## src/rtl/lz_normalize_pipe.sv

```systemverilog
`default_nettype none
// ============================================================================
// Module      : lz_normalize_pipe
// Description : Two-stage leading-zero normaliser for the FP adder datapath.
//               Count stage, then shift/adjust stage, with valid/ready flow.
// Revision    : 1.0 - initial release
// ============================================================================
module lz_normalize_pipe #(
    parameter int WIDTH = 26,
    parameter int EXP_W = 8,
    parameter int CNT_W = 5
) (
    input  logic             clk,
    input  logic             rst_n,
    input  logic             in_valid,
    output logic             in_ready,
    input  logic [WIDTH-1:0] in_sum,
    input  logic [EXP_W-1:0] in_exp,
    output logic             out_valid,
    input  logic             out_ready,
    output logic [WIDTH-1:0] out_mant,
    output logic [EXP_W-1:0] out_exp,
    output logic [CNT_W-1:0] out_shift,
    output logic             out_zero,
    output logic             out_underflow
);

    localparam int MW = (CNT_W > EXP_W) ? CNT_W : EXP_W;

    if ((2 ** CNT_W) <= WIDTH) begin : g_cnt_w_check
        $error("lz_normalize_pipe: CNT_W too small to encode a shift of WIDTH");
    end

    logic             s1_valid;
    logic [WIDTH-1:0] s1_sum;
    logic [EXP_W-1:0] s1_exp;
    logic [CNT_W-1:0] s1_lz;
    logic             s1_zero;

    logic             s2_free;
    logic             s1_advance;
    logic             in_accept;

    logic [CNT_W-1:0] lz_c;
    logic [MW-1:0]    lz_ext;
    logic [MW-1:0]    exp_ext;
    logic [MW-1:0]    eff_ext;
    logic [CNT_W-1:0] eff_cnt;

    assign s2_free    = !out_valid || out_ready;
    assign in_ready   = rst_n && (!s1_valid || s2_free);
    assign in_accept  = in_valid && in_ready;
    assign s1_advance = s1_valid && s2_free;

    // Highest set bit wins because later iterations overwrite earlier ones.
    always_comb begin
        lz_c = '0;
        for (int i = 0; i < WIDTH; i++) begin
            if (in_sum[i]) begin
                lz_c = CNT_W'(WIDTH - 1 - i);
            end
        end
    end

    // Shift is clamped to the exponent so the adjusted exponent never wraps.
    assign lz_ext  = MW'(s1_lz);
    assign exp_ext = MW'(s1_exp);
    assign eff_ext = (lz_ext < exp_ext) ? lz_ext : exp_ext;
    assign eff_cnt = CNT_W'(eff_ext);

    always_ff @(posedge clk) begin
        if (!rst_n) begin
            s1_valid      <= 1'b0;
            s1_sum        <= '0;
            s1_exp        <= '0;
            s1_lz         <= '0;
            s1_zero       <= 1'b0;
            out_valid     <= 1'b0;
            out_mant      <= '0;
            out_exp       <= '0;
            out_shift     <= '0;
            out_zero      <= 1'b0;
            out_underflow <= 1'b0;
        end else begin
            if (in_accept) begin
                s1_sum  <= in_sum;
                s1_exp  <= in_exp;
                s1_lz   <= lz_c;
                s1_zero <= (in_sum == '0);
            end

            if (in_accept) begin
                s1_valid <= 1'b1;
            end else if (s1_advance) begin
                s1_valid <= 1'b0;
            end

            if (s1_advance) begin
                out_valid <= 1'b1;
                if (s1_zero) begin
                    out_mant      <= '0;
                    out_exp       <= '0;
                    out_shift     <= CNT_W'(WIDTH);
                    out_zero      <= 1'b1;
                    out_underflow <= 1'b0;
                end else begin
                    out_mant      <= s1_sum << eff_cnt;
                    out_exp       <= EXP_W'(exp_ext - eff_ext);
                    out_shift     <= eff_cnt;
                    out_zero      <= 1'b0;
                    out_underflow <= (lz_ext > exp_ext);
                end
            end else if (out_ready) begin
                out_valid <= 1'b0;
            end
        end
    end

endmodule
`default_nettype wire

```

## config.mk

```make
export PLATFORM = ihp-sg13g2
export DESIGN_NAME = lz_normalize_pipe
export DESIGN_NICKNAME = d
export VERILOG_FILES = /design/src/rtl/lz_normalize_pipe.sv
export SDC_FILE = /design/constraint.sdc
export NUM_CORES = 1
export LEC_CHECK = 0
export BUFFER_PORTS_ARGS = -buffer_cell sg13g2_buf_2
export CORE_MARGIN = 20
export CORE_UTILIZATION = 60
export CTS_BUF_LIST = sg13g2_buf_4
export DETAILED_ROUTE_END_ITERATION = 12
export HOLD_SLACK_MARGIN = 0.03
export PLACE_DENSITY_LB_ADDON = 0.15
export SKIP_LAST_GASP = 1
export SLEW_MARGIN = 20
export SYNTH_ARGS = -nofsm -noshare
export SYNTH_HDL_FRONTEND = slang
export SYNTH_SLANG_ARGS = --single-unit
```

## constraint.sdc

```tcl
create_clock -name clk -period 1.9 [get_ports clk]
set_input_delay 0 -clock clk [delete_from_list [all_inputs] [get_ports clk]]
set_output_delay 0 -clock clk [all_outputs]
set_load 0.02 [all_outputs]
```

## ihp-sg13g2_excerpts/config.mk

```make
# Excerpt of ihp-sg13g2/config.mk
# The design's config.mk overrides what is set with ?=.
export DONT_USE_CELLS += \
sg13g2_lgcp_1 \
sg13g2_sighold \
sg13g2_slgcp_1 \
sg13g2_dfrbp_2
export IO_PLACER_V ?= Metal2
export IO_PLACER_H ?= Metal3
export CORE_MARGIN ?= 17.5
export PLACE_DENSITY ?= 0.65
export MIN_ROUTING_LAYER    ?= Metal2
export MAX_ROUTING_LAYER    ?= Metal5
```

## ihp-sg13g2_excerpts/tech.lef

```lef
# Excerpt of ihp-sg13g2/lef/sg13g2_tech.lef
LAYER Metal2
  TYPE ROUTING ;
  DIRECTION VERTICAL ;
  PITCH 0.48 ;
  WIDTH 0.20 ;
END Metal2
LAYER Metal3
  TYPE ROUTING ;
  DIRECTION HORIZONTAL ;
  PITCH 0.42 ;
  WIDTH 0.20 ;
END Metal3
LAYER Metal4
  TYPE ROUTING ;
  DIRECTION VERTICAL ;
  PITCH 0.48 ;
  WIDTH 0.20 ;
END Metal4
LAYER Metal5
  TYPE ROUTING ;
  DIRECTION HORIZONTAL ;
  PITCH 0.42 ;
  WIDTH 0.20 ;
END Metal5
# Excerpt of ihp-sg13g2/lef/sg13g2_stdcell.lef
SITE CoreSite
  CLASS CORE ;
  SIZE 0.48 BY 3.78 ;
END CoreSite
```

## ihp-sg13g2_excerpts/setRC.tcl

```tcl
# Excerpt of ihp-sg13g2/setRC.tcl
# Resistance in kohm and capacitance in pF, per um of wire. Final timing uses extracted values instead.
set_layer_rc -layer Metal2 -resistance 2.53519E-03 -capacitance 1.69121E-04
set_layer_rc -layer Metal3 -resistance 1.54329E-03 -capacitance 1.82832E-04
set_layer_rc -layer Metal4 -resistance 6.31424E-04 -capacitance 1.66454E-04
set_layer_rc -layer Metal5 -resistance 6.84051E-04 -capacitance 8.57431E-05
set_wire_rc -signal -resistance 2.07259E-03 -capacitance 1.73072E-04
set_wire_rc -clock -resistance 2.48603E-03 -capacitance 1.44812E-04
```

## ihp-sg13g2_excerpts/cells.lib

```liberty
/* Excerpt of the cell library that the flow read, with its values unchanged. It holds, for a
   selection of cell families, the type with the most total area after synthesis (run 1). It also
   covers part of the worst setup path after layout (run 1). Some of that path's arcs have their
   delay table, in full. Further tables are examples, with their first few index points only.
   Everything else is left out. */
/* ihp-sg13g2/lib/sg13g2_stdcell_typ_1p20V_25C.lib */
library (sg13g2_stdcell_typ_1p20V_25C) {
  delay_model : table_lookup;
  capacitive_load_unit (1,pf);
  leakage_power_unit : "1pW";
  time_unit : "1ns";
  voltage_unit : "1V";
  nom_temperature : 25;
  nom_voltage : 1.2;
  operating_conditions (sg13g2_stdcell_typ_1p20V_25C) {
    process : 1;
    temperature : 25;
    voltage : 1.2;
  }
  lu_table_template (TIMING_DELAY_7x7ds1) {
    variable_1 : input_net_transition;
    variable_2 : total_output_net_capacitance;
  }
  power_lut_template (passive_POWER_7x1ds1) {
    variable_1 : input_transition_time;
  }
  cell (sg13g2_a221oi_1) {
    area : 14.5152;
    cell_leakage_power : 157.856;
    pin (Y) {
      direction : "output";
      function : "!((A1*A2)+(B1*B2)+C1)";
    }
    pin (A1) {
      direction : "input";
      capacitance : 0.00296655;
      rise_capacitance : 0.00294125;
      fall_capacitance : 0.00299185;
    }
    pin (A2) {
      direction : "input";
      capacitance : 0.00300247;
      rise_capacitance : 0.00305076;
      fall_capacitance : 0.00295419;
    }
    pin (B1) {
      direction : "input";
      capacitance : 0.00292453;
      rise_capacitance : 0.00291621;
      fall_capacitance : 0.00293285;
    }
    pin (B2) {
      direction : "input";
      capacitance : 0.00302059;
      rise_capacitance : 0.00308525;
      fall_capacitance : 0.00295594;
    }
    pin (C1) {
      direction : "input";
      capacitance : 0.0028559;
      rise_capacitance : 0.00293337;
      fall_capacitance : 0.00277843;
    }
  }
  cell (sg13g2_buf_2) {
    area : 9.072;
    pin (X) {
      direction : "output";
      function : "A";
      timing () {
        related_pin : "A";
        timing_sense : positive_unate;
        timing_type : combinational;
        cell_fall (TIMING_DELAY_7x7ds1) {
          index_1 ("0.0186, 0.0966, 0.174, 0.3294, 0.6408, 1.263, 2.5074");
          index_2 ("0.001, 0.0468, 0.078, 0.1296, 0.216, 0.36, 0.6");
          values ( \
            "0.0610477, 0.122568, 0.157706, 0.215185, 0.311077, 0.470558, 0.736255", \
            "0.0973287, 0.160149, 0.195372, 0.252816, 0.348678, 0.508213, 0.773823", \
            "0.121182, 0.185907, 0.221283, 0.278717, 0.374545, 0.533945, 0.799671", \
            "0.154834, 0.224317, 0.259635, 0.317004, 0.4127, 0.572011, 0.837483", \
            "0.200369, 0.278554, 0.314848, 0.371552, 0.466412, 0.625818, 0.890958", \
            "0.25536, 0.348347, 0.386094, 0.442896, 0.537948, 0.696205, 0.961124", \
            "0.323575, 0.436744, 0.478766, 0.539276, 0.635419, 0.794093, 1.05872" \
          );
        }
      }
    }
    pin (A) {
      direction : "input";
      capacitance : 0.00261926;
      rise_capacitance : 0.002663;
      fall_capacitance : 0.00257552;
    }
  }
  cell (sg13g2_dfrbpq_1) {
    area : 48.9888;
    cell_leakage_power : 510.516;
    pin (Q) {
      direction : "output";
      function : "IQ";
    }
    pin (CLK) {
      direction : "input";
      capacitance : 0.00276968;
      rise_capacitance : 0.00296935;
      fall_capacitance : 0.00253673;
      internal_power () {
        rise_power (passive_POWER_7x1ds1) {
          index_1 ("0.0186, 0.0966");
          values ( \
            "0.0110468, 0.0106605" \
          );
        }
      }
    }
    pin (D) {
      direction : "input";
      capacitance : 0.00141962;
      rise_capacitance : 0.00140953;
      fall_capacitance : 0.00142972;
    }
    pin (RESET_B) {
      direction : "input";
      capacitance : 0.00508666;
      rise_capacitance : 0.00509659;
      fall_capacitance : 0.00507838;
    }
    ff (IQ,IQN) {
      clear : "RESET_B'";
      clocked_on : "CLK";
      next_state : "D";
    }
  }
  cell (sg13g2_mux4_1) {
    area : 38.1024;
    cell_leakage_power : 464.975;
    pin (X) {
      direction : "output";
      function : "(A0*(!S0*!S1))+(A1*(S0*!S1))+(A2*(!S0*S1))+(A3*(S0*S1))";
    }
    pin (A0) {
      direction : "input";
      capacitance : 0.0027824;
      rise_capacitance : 0.00282588;
      fall_capacitance : 0.00273892;
    }
    pin (A1) {
      direction : "input";
      capacitance : 0.00275974;
      rise_capacitance : 0.00280055;
      fall_capacitance : 0.00271894;
    }
    pin (A2) {
      direction : "input";
      capacitance : 0.00278105;
      rise_capacitance : 0.0028228;
      fall_capacitance : 0.0027393;
    }
    pin (A3) {
      direction : "input";
      capacitance : 0.00284281;
      rise_capacitance : 0.00288339;
      fall_capacitance : 0.00280222;
    }
    pin (S0) {
      direction : "input";
      capacitance : 0.00824878;
      rise_capacitance : 0.00983066;
      fall_capacitance : 0.0066669;
    }
    pin (S1) {
      direction : "input";
      capacitance : 0.00501805;
      rise_capacitance : 0.0050733;
      fall_capacitance : 0.0049628;
    }
  }
  cell (sg13g2_nor4_2) {
    area : 21.7728;
    pin (Y) {
      direction : "output";
      function : "!(A+B+C+D)";
      timing () {
        related_pin : "C";
        timing_sense : negative_unate;
        timing_type : combinational;
        cell_fall (TIMING_DELAY_7x7ds1) {
          index_1 ("0.0186, 0.0966, 0.174, 0.3294, 0.6408, 1.263, 2.5074");
          index_2 ("0.001, 0.0468, 0.078, 0.1296, 0.216, 0.36, 0.6");
          values ( \
            "0.0275481, 0.0803355, 0.11506, 0.172353, 0.268342, 0.427584, 0.693231", \
            "0.0563988, 0.127426, 0.164539, 0.222797, 0.318519, 0.477956, 0.743689", \
            "0.0725338, 0.163737, 0.206705, 0.269577, 0.367603, 0.527173, 0.792734", \
            "0.0937531, 0.218597, 0.27262, 0.348712, 0.458127, 0.6236, 0.890092", \
            "0.120818, 0.298236, 0.372583, 0.47204, 0.608102, 0.79967, 1.08326", \
            "0.151237, 0.408192, 0.514596, 0.651285, 0.836147, 1.08047, 1.41856", \
            "0.178892, 0.543418, 0.701357, 0.902814, 1.15899, 1.49804, 1.93899" \
          );
        }
      }
    }
    pin (A) {
      direction : "input";
      capacitance : 0.00575888;
      rise_capacitance : 0.00569235;
      fall_capacitance : 0.0058254;
    }
    pin (B) {
      direction : "input";
      capacitance : 0.00571716;
      rise_capacitance : 0.00569981;
      fall_capacitance : 0.0057345;
    }
    pin (C) {
      direction : "input";
      capacitance : 0.00567206;
      rise_capacitance : 0.00570015;
      fall_capacitance : 0.00564397;
    }
    pin (D) {
      direction : "input";
      capacitance : 0.00553397;
      rise_capacitance : 0.00571868;
      fall_capacitance : 0.00534926;
    }
  }
  cell (sg13g2_o21ai_1) {
    area : 9.072;
    cell_leakage_power : 126.64;
    pin (Y) {
      direction : "output";
      function : "!((A1+A2)*B1)";
    }
    pin (A1) {
      direction : "input";
      capacitance : 0.00337155;
      rise_capacitance : 0.00346418;
      fall_capacitance : 0.00327892;
    }
    pin (A2) {
      direction : "input";
      capacitance : 0.0033406;
      rise_capacitance : 0.00352754;
      fall_capacitance : 0.00315366;
    }
    pin (B1) {
      direction : "input";
      capacitance : 0.00320963;
      rise_capacitance : 0.00329962;
      fall_capacitance : 0.00311964;
    }
  }
  cell (sg13g2_or4_1) {
    area : 14.5152;
    pin (X) {
      direction : "output";
      function : "(A+B+C+D)";
      timing () {
        related_pin : "B";
        timing_sense : positive_unate;
        timing_type : combinational;
        cell_fall (TIMING_DELAY_7x7ds1) {
          index_1 ("0.0186, 0.0966, 0.174, 0.3294, 0.6408, 1.263, 2.5074");
          index_2 ("0.001, 0.0234, 0.039, 0.0648, 0.108, 0.18, 0.3");
          values ( \
            "0.181325, 0.268258, 0.309495, 0.371542, 0.469797, 0.630878, 0.897487", \
            "0.207851, 0.294941, 0.336359, 0.39829, 0.496781, 0.65741, 0.924235", \
            "0.227657, 0.315357, 0.35701, 0.419156, 0.517663, 0.678368, 0.945088", \
            "0.258387, 0.349032, 0.391333, 0.45422, 0.553224, 0.714335, 0.981001", \
            "0.302247, 0.398725, 0.442148, 0.507058, 0.606433, 0.768389, 1.03559", \
            "0.357029, 0.466293, 0.512459, 0.57855, 0.680087, 0.842298, 1.10993", \
            "0.432133, 0.563084, 0.615348, 0.686853, 0.790873, 0.955316, 1.22272" \
          );
        }
      }
    }
    pin (A) {
      direction : "input";
      capacitance : 0.00258785;
      rise_capacitance : 0.00260102;
      fall_capacitance : 0.00257468;
    }
    pin (B) {
      direction : "input";
      capacitance : 0.00249715;
      rise_capacitance : 0.00253225;
      fall_capacitance : 0.00246206;
    }
    pin (C) {
      direction : "input";
      capacitance : 0.00246439;
      rise_capacitance : 0.00251537;
      fall_capacitance : 0.00241342;
    }
    pin (D) {
      direction : "input";
      capacitance : 0.00238229;
      rise_capacitance : 0.00248657;
      fall_capacitance : 0.00227801;
    }
  }
}
```

* Cells and area after synthesis (run 1), for the excerpt's cell types
Cells by type:
- dfrbpq_1 | number 83, area of all instances 4066.1 µm²
- o21ai_1 | number 75, area of all instances 680.4 µm²
- mux4_1 | number 17, area of all instances 647.7 µm²
- a221oi_1 | number 34, area of all instances 493.5 µm²
- nor4_2 | number 5, area of all instances 108.9 µm²
- buf_2 | number 8, area of all instances 72.6 µm²
- or4_1 | number 1, area of all instances 14.5 µm²
- other types (30) | number 436, area of all instances 4101.3 µm²
- all cells | number 659, area of all instances 10185.0 µm²

* Slew, load and delay along the final worst setup path (run 1)
Extracted parasitics: loads include the wires, and delays are computed at the effective capacitance, not at the whole load.
Start of the path: path type register to register, clock arrival at the launching flip-flop 0.2918 ns
Arcs:
- dfrbpq_2 | pins CLK->Q, edge in and out rise->fall, wire delay to the input 0.0000 ns, slew at the input 0.0485 ns, fanout 2, load capacitance 0.0073 pF, cell delay 0.1898 ns
- nor2b_2 | pins B_N->Y, edge in and out fall->fall, wire delay to the input 0.0000 ns, slew at the input 0.0256 ns, fanout 2, load capacitance 0.0079 pF, cell delay 0.0823 ns
- or4_1 | pins B->X, edge in and out fall->fall, wire delay to the input 0.0000 ns, slew at the input 0.0296 ns, fanout 2, load capacitance 0.0121 pF, cell delay 0.2280 ns
- nand4_1 | pins B->Y, edge in and out fall->rise, wire delay to the input 0.0001 ns, slew at the input 0.0701 ns, fanout 2, load capacitance 0.0110 pF, cell delay 0.0829 ns
- buf_1 | pins A->X, edge in and out rise->rise, wire delay to the input 0.0000 ns, slew at the input 0.0691 ns, fanout 2, load capacitance 0.0077 pF, cell delay 0.0910 ns
- and3_2 | pins B->X, edge in and out rise->rise, wire delay to the input 0.0001 ns, slew at the input 0.0415 ns, fanout 7, load capacitance 0.0480 pF, cell delay 0.2212 ns
- nand2_2 | pins B->Y, edge in and out rise->fall, wire delay to the input 0.0006 ns, slew at the input 0.1164 ns, fanout 4, load capacitance 0.0162 pF, cell delay 0.0997 ns
- buf_2 | pins A->X, edge in and out fall->fall, wire delay to the input 0.0002 ns, slew at the input 0.0791 ns, fanout 6, load capacitance 0.0291 pF, cell delay 0.1274 ns
- a221oi_1 | pins B1->Y, edge in and out fall->rise, wire delay to the input 0.0003 ns, slew at the input 0.0574 ns, fanout 1, load capacitance 0.0126 pF, cell delay 0.2138 ns
- nor4_2 | pins C->Y, edge in and out rise->fall, wire delay to the input 0.0002 ns, slew at the input 0.2180 ns, fanout 2, load capacitance 0.0240 pF, cell delay 0.1289 ns
- mux2_1 | pins A1->X, edge in and out fall->fall, wire delay to the input 0.0008 ns, slew at the input 0.0862 ns, fanout 1, load capacitance 0.0044 pF, cell delay 0.1358 ns
- a221oi_1 | pins B1->Y, edge in and out fall->rise, wire delay to the input 0.0000 ns, slew at the input 0.0396 ns, fanout 1, load capacitance 0.0118 pF, cell delay 0.2002 ns
- nor2_1 | pins A->Y, edge in and out rise->fall, wire delay to the input 0.0002 ns, slew at the input 0.2088 ns, fanout 1, load capacitance 0.0018 pF, cell delay 0.0747 ns
At the end point: arrival 2.1703 ns, required time 2.0784 ns, slack -0.0919 ns

==> impl_metrics.yaml, run 1 <==
outcome:
  run_status: "finished with violations"
  violated_checks: "fanout limit, setup timing"
sta:
  finalCriticalPeriod_ns: 1.99
  worst_clock_skew_ns: 0.00803
  post-route-period-util_pct: 105
  report.final.slew_viol_count: 0
  setup-tns-final_ns: -0.875
  drv_fanout: 1
  finalHoldViolations: 0
  final_critical_path_setup_slack_ns: -0.0919
  highest_clock_rate_ghz: 0.502
  max_slew_margin_pct: 82.8
  worst_pin_slew_ns: 0.431
  setup-violations-final: 22
  rsz0062_at_grt: "true"
hold_path:
  holdPathStages: 5
  hp-class: "in -> reg"
  min-delay-start: "out_ready"
  whs_endpoint: "out_exp[7]"
logic_synthesis:
  most_frequent_cell_after_synthesis: "sg13g2_dfrbpq_1"
  post-synth-top-area-cell: "sg13g2_dfrbpq_1"
  yosys.area_share.simple_pct: 18.4
  synth.yosys.warnings: 1
  synth.mux.area_fraction_pct: 10.5
  netlist_instances: 659
  post_synthesis_compound_gate_area_fraction_pct: 19.9
  synthesis.area_sq_mm: 0.0102
  yosys.area_share.xor_xnor_pct: 0.998
  netlist.area_leader.share_pct: 39.9
  syn_avg_cell_area_sq_um: 15.5
  synth_seq_area_share_pct: 39.9
  ys.flop_type: "sg13g2_dfrbpq_1"
  ys_seq_elements: 83
  synth.lib_cells_used.distinct: 37
  synth_comb_area_leader: "compound AO/OA/AOI/OAI gates"
  synth.top_cells.by_count: "sg13g2_dfrbpq_1 (83), sg13g2_o21ai_1 (75), sg13g2_inv_1 (65), sg13g2_a21oi_1 (53), sg13g2_nor2_1 (50)"
  yosys-top-cells-area: "sg13g2_dfrbpq_1 (40%), sg13g2_o21ai_1 (6.7%), sg13g2_mux4_1 (6.4%), sg13g2_a221oi_1 (4.8%), sg13g2_a21oi_1 (4.7%)"
critical_path:
  worst-r2r-cell-count: 12
  critPathArrivalTime_ns: 2.17
  critPathMostFrequentCell: "sg13g2_a221oi_1"
  path_delay_family: "simple AND/OR/NAND/NOR gates"
  required_time_worst_endpoint_ns: 2.08
  worstPathBufferInverterCount: 2
  cp_slowest_cell: "sg13g2_or4_1"
  worstPathMaxFanout: 7
  worst_setup_path_end_kind: "flip-flop"
  start_kind: "flip-flop"
  critical_path.reg2reg.startpoint: "s1_lz[1]"
  delay_contributed_by_the_slowest_stage_of_the_critical_path_ns: 0.23
  crit_type: "reg -> reg"
  crit_path_cell_trace: "nor2b_2 -> or4_1 -> nand4_1 -> buf_1 -> and3_2 -> nand2_2 -> buf_2 -> a221oi_1 -> nor4_2 -> mux2_1 -> a221oi_1 -> nor2_1"
  r2r_slack_ns: -0.09
  critical_path.reg2reg.endpoint: "out_mant[17]"
cells_and_area:
  antenna_cells: 0
  finalNetCount: 992
  multiInputGateArea_sq_mm: 0.00519
  final_core_utilization_pct: 80.8
  layout.area.seq_sq_mm: 0.00408
  layout-drive-gt1-share_pct: 18.8
  layout.cell_area.non_filler_sq_mm: 0.0131
  layout-area-overhead-vs-synth_pct: 28.7
  num-fill-cells: 650
die:
  die-width_um: 170
  top_level_ports: 81
  dieArea_sq_mm: 0.0290
  floorplan.core_area_sq_mm: 0.0162
  initial_core_utilization_pct: 62.8
  floorplan.tapcells: 0
  die-height_um: 170
  floorplan.rows: 33
clock_tree:
  clkTransAtPathRegs_ns: 0.05
  cts.path.max_buffers: 2
  tritoncts.num_buffers: 17
  cts_num_sinks: 83
  htree_num_levels: 4
  root_buffer: "sg13g2_buf_4"
  tritoncts: "done"
  clk-insertion-delay-late_ns: 0.30
detailed_routing:
  drtIter0Drc: 493
  drcViolationCount: 0
  dr_wl_metal4_um: 2010
  vias_per_cell: 6.24
  avgRoutedWirePerCell_um: 24.7
  postRouteWirelength_um: 23900
  detailed_routing_wirelength_on_metal2_um: 11700
  detailedRoute.firstPassIterationCount: 5
  detailroute.via_count: 6023
  wl_metal3_um: 10100
  detail-route-antenna-nets: 0
placed_design:
  postPlaceCellArea_sq_mm: 0.0116
  number_of_port_buffers: 80
  gp_congestion: 0.544
  dp_hpwl_um: 17700
  place_ws_ns: -0.165
power:
  powerDensity_mw_per_mm2: 316
  power_mw: 4.14
  cellLeakagePower_nw: 288
  peakVddDrop_v: 0.00694
job:
  cap_viol_max_count: 0
global_route:
  initial_antenna_violation_count: 0
  vias_in_the_first_global_route: 5643
  wire_length_of_the_first_global_routing_pass_um: 35600
  grt_start_max_net_pins: 17
  grt_usage_pct: 10.6
  grt_overflow_total: 0
[metrics by stage]
stage | hold slack, ns | cells
3_3_place_gp | 0.177 | 860
5_1_grt | 0.223 | 965
4_1_cts | 0.220 | 944
3_5_place_dp | 0.178 | 860
6_report | 0.228 | 965
2_1_floorplan | 0.0945 | 741
[state kept, by name, summed over array words and instances (netlist names), 5 cells and up]
signal     count
out_shift      5
out_exp        8
s1_sum        26
out_mant      26
s1_lz          5
exp_ext        8
[cell families (layout without fill, tap and decap cells)]
group / count (synthesis) / in the layout
muxes: 40 / 40
and+or+nand+nor: 209 / 209
DFF: 83 / 83
xor gates and xnor gates: 7 / 7
other: 1 / 83
AOI/OAI and AO/OA: 195 / 195
buffers and inverters: 124 / 348
[worst max path at each step]
| stage | from | to | slack [ns] | cells after the start |
|---|---|---|---|---|
| finish | s1_lz[1] | out_mant[17] | -0.09 | 12 |
| detailed placement | exp_ext[2] | out_mant[17] | -0.16 | 12 |
| global route | exp_ext[5] | out_mant[17] | -0.18 | 12 |
| CTS | exp_ext[5] | out_mant[17] | -0.03 | 12 |
| global placement | s1_lz[2] | out_mant[17] | -0.04 | 13 |
| floorplan | s1_lz[2] | out_mant[18] | 0.19 | 12 |
[worst min-delay path, cell delays in order]
cell and delay [ns]:
sg13g2_buf_2 0.05, sg13g2_nor2b_1 0.07, sg13g2_nand2b_1 0.23, sg13g2_nand2_1 0.08, sg13g2_a21oi_1 0.05
[layout make-up]
type	count	share of cell area (%)
Clock inverter	13	0.540
Clock buffer	17	1.88
Inverter	65	2.75
Sequential cell	83	31.1
Timing Repair Buffer	253	19.5
Tie cell	83	4.60
Multi-Input combinational cell	451	39.6
[cells in the final DEF (no fill, tap or decap), drive strengths merged, types with 10 or more instances in the layout]
master,Yosys,final
nor2,52,52
nor3,14,14
buf,59,232
dlygate4sd3,0,38
mux2,23,23
a221oi,34,34
nor2b,16,16
dfrbpq,83,83
a21oi,53,53
nor4,10,10
a22oi,27,27
nand2,38,38
nand3,47,47
mux4,17,17
tiehi,1,83
inv,65,78
o21ai,75,75
[layer usage]
metal | vias up | track usage [%] | part of all wire [%]
Metal1 | 2945 | - | -
Metal2 | 2740 | 27.5 | 49
Metal3 | 328 | 15.8 | 42
Metal4 | 10 | 0.729 | 8.4
Metal5 | - | 0 | 0.28
[report_power, final]
group          switching, mW  internal (mW)  total (mW)
combinational          0.437          0.402       0.839
clock                  0.421          0.347       0.769
sequential            0.0602           2.47        2.53
[timing repair]
action	in CTS	in global routing
setup buffers	16	23
endpoints found under the hold margin	42	0
hold buffers	38	0
endpoints found under the setup margin	16	30
pin swaps	16	36
gates resized for setup	21	42
Note: power is estimated with default switching activity, not from simulation.
==> inputs of run 2 (changes only) <==
--- a/config.mk
+++ b/config.mk
@@ -9,9 +9,10 @@
 export CORE_MARGIN = 20
 export CORE_UTILIZATION = 60
 export CTS_BUF_LIST = sg13g2_buf_4
+export CTS_CLUSTER_SIZE = 5
 export DETAILED_ROUTE_END_ITERATION = 12
 export HOLD_SLACK_MARGIN = 0.03
-export PLACE_DENSITY_LB_ADDON = 0.15
+export PLACE_DENSITY = 0.83
 export SKIP_LAST_GASP = 1
 export SLEW_MARGIN = 20
 export SYNTH_ARGS = -nofsm -noshare
==> impl_metrics.yaml, run 2 (synthesized netlist as in run 1, its figures left out) <==
outcome:
  run_status: "finished with violations"
  violated_checks: "fanout limit, setup timing"
sta:
  max_slew_margin_pct: 81.7
  finalHoldViolations: 0
  worst_pin_slew_ns: 0.459
  finalCriticalPeriod_ns: 2.13
  post-route-period-util_pct: 112
  worst_hold_slack_ns: 0.0593
  setup-tns-final_ns: -3.66
  worst_clock_skew_ns: 0.00905
  final_critical_path_setup_slack_ns: -0.233
  report.final.slew_viol_count: 0
  rsz0062_at_grt: "true"
  setup-violations-final: 26
  drv_fanout: 1
  highest_clock_rate_ghz: 0.469
clock_tree:
  tritoncts.num_buffers: 17
  cts.path.max_buffers: 2
  htree_num_levels: 4
  clkTransAtPathRegs_ns: 0.05
  root_buffer: "sg13g2_buf_4"
  cts_num_sinks: 83
  clk-insertion-delay-late_ns: 0.30
  tritoncts: "done"
global_route:
  grt_usage_pct: 10.8
  grt_overflow_total: 0
  wire_length_of_the_first_global_routing_pass_um: 36400
  vias_in_the_first_global_route: 5629
  initial_antenna_violation_count: 0
  grt_start_max_net_pins: 17
detailed_routing:
  wl_metal3_um: 10300
  drcViolationCount: 0
  dr_wl_metal4_um: 3540
  drtIter0Drc: 606
  avgRoutedWirePerCell_um: 28.1
  detailed_routing_wirelength_on_metal2_um: 12600
  detail-route-antenna-nets: 0
  detailedRoute.firstPassIterationCount: 6
  detailroute.via_count: 6365
  vias_per_cell: 6.74
  postRouteWirelength_um: 26600
power:
  powerDensity_mw_per_mm2: 320
  cellLeakagePower_nw: 300
  peakVddDrop_v: 0.00437
  power_mw: 4.17
cells_and_area:
  finalNetCount: 972
  layoutNonFillerInstCount: 945
  num-fill-cells: 607
  layout_top_registers: "out_mant (26), s1_sum (26)"
  antenna_cells: 0
  layout-drive-gt1-share_pct: 18.9
  commonest_cells_after_routing_fill_and_taps_aside: "sg13g2_buf_2 (95), sg13g2_tiehi (83), sg13g2_buf_1 (83)"
  multiInputGateArea_sq_mm: 0.00520
  final_core_utilization_pct: 80.4
  layout-area-overhead-vs-synth_pct: 28.1
  layout.area.seq_sq_mm: 0.00407
  layout.cell_area.non_filler_sq_mm: 0.0131
  most_frequent_standard_cell_in_the_layout_excluding_fill_and_tap_cells: "sg13g2_buf_2"
critical_path:
  critPathMostFrequentCell: "sg13g2_a221oi_1"
  r2r_slack_ns: -0.23
  worstPathMaxFanout: 5
  critical_path.reg2reg.startpoint: "s1_lz[4]"
  required_time_worst_endpoint_ns: 2.08
  worstPathBufferInverterCount: 1
  cp_slowest_cell: "sg13g2_nand3_1"
  worst_setup_path_end_kind: "flip-flop"
  critPathArrivalTime_ns: 2.31
  delay_contributed_by_the_slowest_stage_of_the_critical_path_ns: 0.30
  start_kind: "flip-flop"
  crit_path_cell_trace: "nand2b_2 -> and3_1 -> o21ai_1 -> nand3_1 -> a21o_2 -> buf_4 -> a221oi_1 -> nor4_2 -> mux2_1 -> a221oi_1 -> nor2_1"
  crit_type: "reg -> reg"
  path_delay_family: "compound AO/OA/AOI/OAI gates"
  startpoint: "s1_lz[4]"
die:
  die-width_um: 170
  die-height_um: 170
  floorplan.core_area_sq_mm: 0.0162
  floorplan.rows: 33
  top_level_ports: 81
  dieArea_sq_mm: 0.0290
  initial_core_utilization_pct: 62.8
  floorplan.tapcells: 0
placed_design:
  place_ws_ns: -0.118
  number_of_port_buffers: 80
  place_inst: 851
  dp_hpwl_um: 18100
  gp_congestion: 0.545
  postPlaceCellArea_sq_mm: 0.0116
hold_path:
  hp-class: "in -> reg"
  min-delay-start: "rst_n"
job:
  cap_viol_max_count: 0
-- run 2: changes by cell type in the layout (fill, tap and decap cells not counted), sizes merged --
cell and delta:
buf -19, dlygate4sd3 -1
-- run 2: worst paths after layout --
kind,to,cells past startpoint
max,out_mant[17],11
min,out_zero,4
max reg2reg,out_mant[17],11
min reg2reg,out_mant[8],2
-- run 2: layer usage --
metal	track usage (%)	vias to the layer above	share of wire [%]
Metal1	-	2910	-
Metal2	28.5	2892	47
Metal3	15.9	530	39
Metal4	0.555	33	13
Metal5	0	-	0.57
-- run 2: what timing repair did --
item | 4_1_cts | 5_1_grt
hold buffers | 37 | 0
gates resized for setup | 15 | 46
pin swaps | 8 | 43
endpoints found under the hold margin | 38 | 0
endpoints found under the setup margin | 16 | 28
setup buffers | 5 | 22
-- run 2: worst reg2reg max path: cells and delay by family (launching register included) --
kind	cells	stage delay [ns]
and+or+nand+nor	5	0.73
muxes	1	0.14
AOI/OAI and AO/OA	4	0.84
buffers and inverters	1	0.12
DFF	1	0.20
-- run 2: where the power goes --
group / internal, mW / total (mW) / switching (mW)
sequential: 2.47 / 2.54 / 0.0690
combinational: 0.406 / 0.864 / 0.457
clock: 0.347 / 0.764 / 0.417
-- run 2: cell type report --
class	instances	share of cell area (%)
Clock inverter	13	0.542
Inverter	65	2.72
Timing Repair Buffer	233	19.2
Clock buffer	17	1.89
Tie cell	83	4.61
Sequential cell	83	31.2
Multi-Input combinational cell	451	39.9
